<file path="config.mk">
export PLATFORM = ihp-sg13g2
export DESIGN_NAME = qmult
export DESIGN_NICKNAME = d
export VERILOG_FILES = /design/src/rtl/qmult.sv
export SDC_FILE = /design/constraint.sdc
export NUM_CORES = 2
export LEC_CHECK = 0
export BUFFER_PORTS_ARGS = -buffer_cell sg13g2_buf_4
export CAP_MARGIN = 30
export CORE_MARGIN = 22
export CORE_UTILIZATION = 55
export DETAILED_ROUTE_END_ITERATION = 10
export PLACE_DENSITY_LB_ADDON = 0.2
export RECOVER_POWER = 25
export SLEW_MARGIN = 20
export SYNTH_ARGS = -nofsm -noshare
export SYNTH_HDL_FRONTEND = slang
export SYNTH_SLANG_ARGS = --single-unit
</file>
<file path="constraint.sdc">
create_clock -name clk -period 8.1 [get_ports clk]
set_clock_uncertainty 0.1 [all_clocks]
set_input_delay 0.405 -clock clk [delete_from_list [all_inputs] [get_ports clk]]
set_output_delay 0.405 -clock clk [all_outputs]
set_load 0.05 [all_outputs]
</file>
<file path="src/rtl/qmult.sv">
// Sign-magnitude fixed-point multiplier with Q fractional bits.
// The product is combinational on c; c_reg and ovr capture it on each clock edge.
module qmult #(
   parameter int Q = 15,
   parameter int N = 32
) (
   input  logic [N-1:0] a,
   input  logic [N-1:0] b,
   output logic [N-1:0] c,
   input  logic         clk,
   input  logic         rst,
   output logic [N-1:0] c_reg,
   output logic         ovr
);

   localparam int MW = N - 1;
   localparam int PW = 2 * MW;

   logic [PW-1:0] mag_a;
   logic [PW-1:0] mag_b;
   logic [PW-1:0] prod;
   logic          overflow;
   logic          sign;
   logic [MW-1:0] mag_c;

   // Operands are widened first so the multiply keeps every product bit.
   assign mag_a = {{MW{1'b0}}, a[N-2:0]};
   assign mag_b = {{MW{1'b0}}, b[N-2:0]};
   assign prod  = mag_a * mag_b;

   // Any set bit above the kept window means the magnitude cannot be represented.
   assign overflow = |prod[PW-1:Q+N-1];
   assign sign     = a[N-1] ^ b[N-1];
   assign mag_c    = overflow ? {MW{1'b1}} : prod[Q+N-2:Q];
   assign c        = {sign, mag_c};

   always_ff @(posedge clk or posedge rst) begin
      if (rst) begin
         c_reg <= '0;
         ovr   <= 1'b0;
      end else begin
         c_reg <= c;
         ovr   <= overflow;
      end
   end

endmodule

</file>
== Yosys cells after proc, flatten, opt, wreduce, memory -nomap -nowiden ==
Index checks and enable logic that the tools add are counted.

* Mux-type cells: 1
* Bitwise gates (word level): 1
* Reduce and logical (&&, ||, !) cells: 1
* Multipliers: 1

{| class="wikitable"
|+ Operators with widths
! operator !! number
|-
| $mul A31 B31 Y62 || 1
|-
| $mux W31 || 1
|-
| $reduce_or A16 Y1 || 1
|-
| $xor A1 B1 Y1 || 1
|}

* Word-level logic and storage cells: 6
* Input port bits: 66
* Output and inout bits: 65
* Register bits: 33

== Logic depth before layout (Yosys ltp) ==
* Word-level depth: 3
* Depth in mapped cells: 46
* Depth with buffers taken out: 30

== Worst setup path before layout ==
No wires, ideal clock.

* Path type: input -> output
* From: input port a[16]
* To: output port c[10]
* Setup slack: 2396 ps
* Cell stages on the path: 43
* Data required time: 7595 ps
* Buffers on the path: 13
* Data arrival time: 5199 ps
* Cells stage by stage: buf_4 > buf_4 > nand4_1 > o21ai_1 > xor2_1 > xnor2_1 > or3_1 > buf_2 > and3_1 > buf_1 > or4_1 > buf_2 > a221oi_1 > or3_1 > buf_2 > and2_1 > xnor2_1 > o21ai_1 > [7 not listed] > a21oi_1 > a21oi_1 > o21ai_1 > buf_2 > a221oi_1 > buf_2 > o21ai_1 > buf_4 > a21oi_1 > o21ai_1 > a21o_1 > a21oi_2 > o21ai_1 > xor2_1 > buf_4 > buf_4 > nand4_1 > a21o_1

* Cells in the longest elaborated chain, start to end: 3

{| class="wikitable"
|+ Ends and longest elaborated chain
! item !! RTL line !! RTL
|-
| from (decl) || 7 || <nowiki>input logic [N-1:0] a,</nowiki>
|-
| $mul A31 B31 Y62 * || 29 || <nowiki>assign prod = mag_a * mag_b;</nowiki>
|-
| $reduce_or A16 Y1 || 32 || <nowiki>assign overflow = |prod[PW-1:Q+N-1];</nowiki>
|-
| $mux W31 * || 34 || <nowiki>assign mag_c = overflow ? {MW{1'b1}} : prod[Q+N-2:Q];</nowiki>
|-
| to (decl) || 9 || <nowiki>output logic [N-1:0] c,</nowiki>
|}

Every way passes the cells marked *; elsewhere a longest branch is shown, timed or not.

== Worst setup path in the final report ==
* From: input port b[8]
* To: output port c[4]

* Cells in the longest elaborated chain, start to end: 3

{| class="wikitable"
|+ Ends and longest elaborated chain
! item !! RTL line !! RTL
|-
| from (decl) || 8 || <nowiki>input logic [N-1:0] b,</nowiki>
|-
| $mul A31 B31 Y62 * || 29 ||
|-
| $reduce_or A16 Y1 || 32 ||
|-
| $mux W31 * || 34 ||
|}

Marks and branches as above.

==> results by stage <==
Run status:
- The flow ran to the end, and the final reports show no timing, DRC or antenna violations.

Die:
- The floorplan die width is 444 um.
- The effective utilization at floorplan is 55.5%.
- The floorplan step defined a core boundary enclosing 159000 um2.
- The placement row count is 105.
- For this design the top-level I/O count stands at 131.
- The height of the chip is 444 um.
- The total number of tap cells is 0.
- The total die area is 197000 um2.

Yosys:
- The number of nets in the synthesized netlist is 8374.
- The top cell type by area accounts for 20.3% of the synthesized area.
- Synthesis produced 8308 cells.
- The largest total area in the synthesized netlist belongs to xnor2_1.
- The post-synthesis instance area is 88100 um2.
- The netlist uses 36 different library cells.
- Sequential elements use 1.83% of the synthesized area.
- The number of warnings printed during yosys synthesis is 1.
- The mean instance size in the synthesized netlist is 10.6 um2.
- Yosys attributes the largest share of cell area to xnor2_1 (20%), nand2_1 (12%), o21ai_1 (8.3%).
- The number of synthesized register bits is 33.
- Among all flip-flop cells after synthesis, the most frequent one is dfrbpq_1.

Cells and area:
- The proportion of layout cells with a drive suffix above 1 is 2.13%.
- Compared with the post-synthesis result, the final layout area differs by -6.94%.
- The area taken by multi-input logic gates is 73300 um2.
- The sequential cell area is 1620 um2.
- For this run, the post-layout net count is 7956.
- After filler insertion, the fill cell instance count of the layout stands at 10100.
- The flip-flop count of the largest register, all copies and words added is 32.
- The repair_antennas step left the layout with diodes totalling 0.

Hold path:
- The tightest min-delay check is of the in2reg type.
- In this run the most critical hold path is launched from b[31].
- The worst hold path terminates at c_reg[31].
- The number of cells traversed by the worst hold path is 2.

Drt:
- The number of design-rule violations left by the first detailed-router iteration is 3485.
- After detailed routing, the wire length on Metal2 is 108 mm.
- The wire length on Metal4 is 18.3 mm.
- The aggregate routed wire length is 203 mm.
- The routed wire length per instance is 25.7 um.
- The remaining routing DRC violations is 0.
- The total via count after detailed routing is 53100.
- In the routed layout, each cell is associated on average with a via count of 6.73.
- The total length of routed Metal3 wires is 76.4 mm.
- The length of the first detailed-routing pass in iterations is 5.
- Once detail routing completed, the nets flagged for antenna violations numbered 0.

Clocking:
- The clock passes through at most 2 buffers.
- Counting every sink on the clock net gives 33.
- Clock-pin slew was measured on the worst setup and hold paths at 0.02 ns.
- The H-tree was split into 3 levels.
- Clock tree synthesis inserted a total of 9 buffers.
- The root buffer cell chosen for the clock tree is buf_16.
- The CTS tree is done.

Critical path:
- STA classifies the critical path startpoint as an input pin.
- The required time of the critical path is 7.60 ns.
- The critical path's top delay family is compound AO/OA/AOI/OAI gates.
- Counting buffers and inverters, the worst setup path is 41 cells deep.
- The number of buffers and inverters on the critical path is 11.
- The category of the worst setup path capture point is a primary output.
- The critical setup path kind is in2out.
- Of all nets on the critical path, the largest fanout is 8.
- On the critical path, the stage with the largest delay is an instance of o21ai_1.
- For this run, the slowest stage of the critical path takes 0.40 ns.
- At the worst endpoint, the arrival time is 6.98 ns.

STA:
- The final-layout setup total negative slack is 0 ns.
- The smallest clock period supported by the final layout is computed as 7.48 ns.
- Setup repair after global routing left no endpoint under its margin.
- The final setup violation count is 0.
- The worst pin sits at a relative slew slack of 78.0%.
- The period utilization is 92.4%.
- The count of endpoints failing hold in the final timing report is 0.
- The achievable frequency is 0.134 GHz.
- The max-fanout violation count is 0.
- The transition time at the pin with the least slew margin is 0.551 ns.
- The number of max-slew violations in the final report is 0.

Global routing:
- The via count of the first global-routing pass is 47500.
- The number of antenna violations at the first check in global routing was 0.
- The global-route wire length before repair is 310 mm.
- Entering global routing, the biggest net connects 9 pins.
- The total global routing overflow is 0.
- For this run, the total global-route usage over all layers was measured as 12.7%.

Placement:
- The weighted congestion at the end of routability-driven global placement is 0.515.
- In this run the tool buffered the top-level ports with 130 buffer cells.
- The HPWL after detailed placement is 177 mm.

Run:
- Max-cap violations in this run came to 0.
-- metrics by stage --
step / util [%] / cells / setup slack (ns) / area [um2] / hold WS (ns)
2_1_floorplan: - / 8308 / 2.40 / 88100 / 0.389
3_3_place_gp: 51.4 / 7872 / 0.795 / 81600 / 0.483
3_5_place_dp: 51.4 / 7872 / 0.603 / 81600 / 0.486
4_1_cts: 51.7 / 7888 / 0.545 / 82000 / 0.314
5_1_grt: 51.7 / 7895 / 0.00541 / 82000 / 0.322
6_report: 51.7 / 7895 / 0.616 / 82000 / 0.315
-- kinds of logic after synthesis --
group                     after synthesis  synth area share, %
buffers and inverters                1269                 15.0
AOI/OAI and AO/OA                    1794                 20.5
muxes                                  46                0.947
DFF                                    33                 1.83
and+or+nand+nor                      3485                 34.0
xor gates and xnor gates             1681                 27.7
-- what timing repair did --
item	4_1_cts	5_1_grt
gates resized for setup	0	4
hold endpoints to repair	0	0
hold buffers	0	0
setup endpoints to repair	0	8
setup buffers	0	7
-- cell usage after synthesis, types with 21 or more instances --
cell type,number
nand3_1,174
o21ai_1,806
and3_1,73
nand2_1,1430
a21o_1,215
a22oi_1,260
nor2_1,411
or2_1,225
nand3b_1,32
nand4_1,279
dfrbpq_1,33
or4_1,21
inv_1,160
xor2_1,450
mux2_1,46
and4_1,48
buf_4,140
buf_16,30
nor4_1,50
xnor2_1,1231
buf_1,625
or3_1,72
nor2b_1,110
nor3_1,118
buf_8,111
and2_1,239
buf_2,203
a221oi_1,88
a21oi_1,415
nand2b_1,187
-- cell usage in the layout (no fill, tap or decap), types with 167 or more instances in the layout --
cell type,netlist,final
inv_1,160,167
a21oi_1,415,414
nand3_1,174,174
xor2_1,450,450
buf_1,625,546
xnor2_1,1231,1231
nand2_1,1430,1430
or2_1,225,225
a21o_1,215,215
o21ai_1,806,806
nand2b_1,187,187
nor2_1,411,411
a22oi_1,260,260
nand4_1,279,279
and2_1,239,239
-- metal layers --
| metal | track usage [%] | vias to the layer above | part of all wire, % |
|---|---|---|---|
| Metal5 | 0 | - | 0.099 |
| Metal4 | 0.940 | 24 | 9.0 |
| Metal3 | 17.4 | 2266 | 38 |
| Metal2 | 34.5 | 24300 | 53 |
| Metal1 | - | 26500 | - |
-- how the worst max path moves through the flow --
stage	startpoint	endpoint	slack [ns]
after detailed placement	a[15]	c[4]	0.60
after CTS	a[15]	c[4]	0.54
final	b[8]	c[4]	0.62
after global routing	b[14]	c[4]	0.005
after floorplan	a[16]	c[10]	2.40
after global placement	a[15]	c[9]	0.80
-- area by class of cell --
| class | count | share of cell area [%] |
|---|---|---|
| clock buffer | 9 | 0.498 |
| clock inverter | 7 | 0.0465 |
| inverter | 160 | 1.06 |
| multi-input combinational | 7006 | 89.3 |
| sequential | 33 | 1.97 |
| timing repair buffer | 680 | 7.09 |
Power is not shown: default switching activity piles up to over one toggle a cycle in this logic, so the estimate is an artifact.
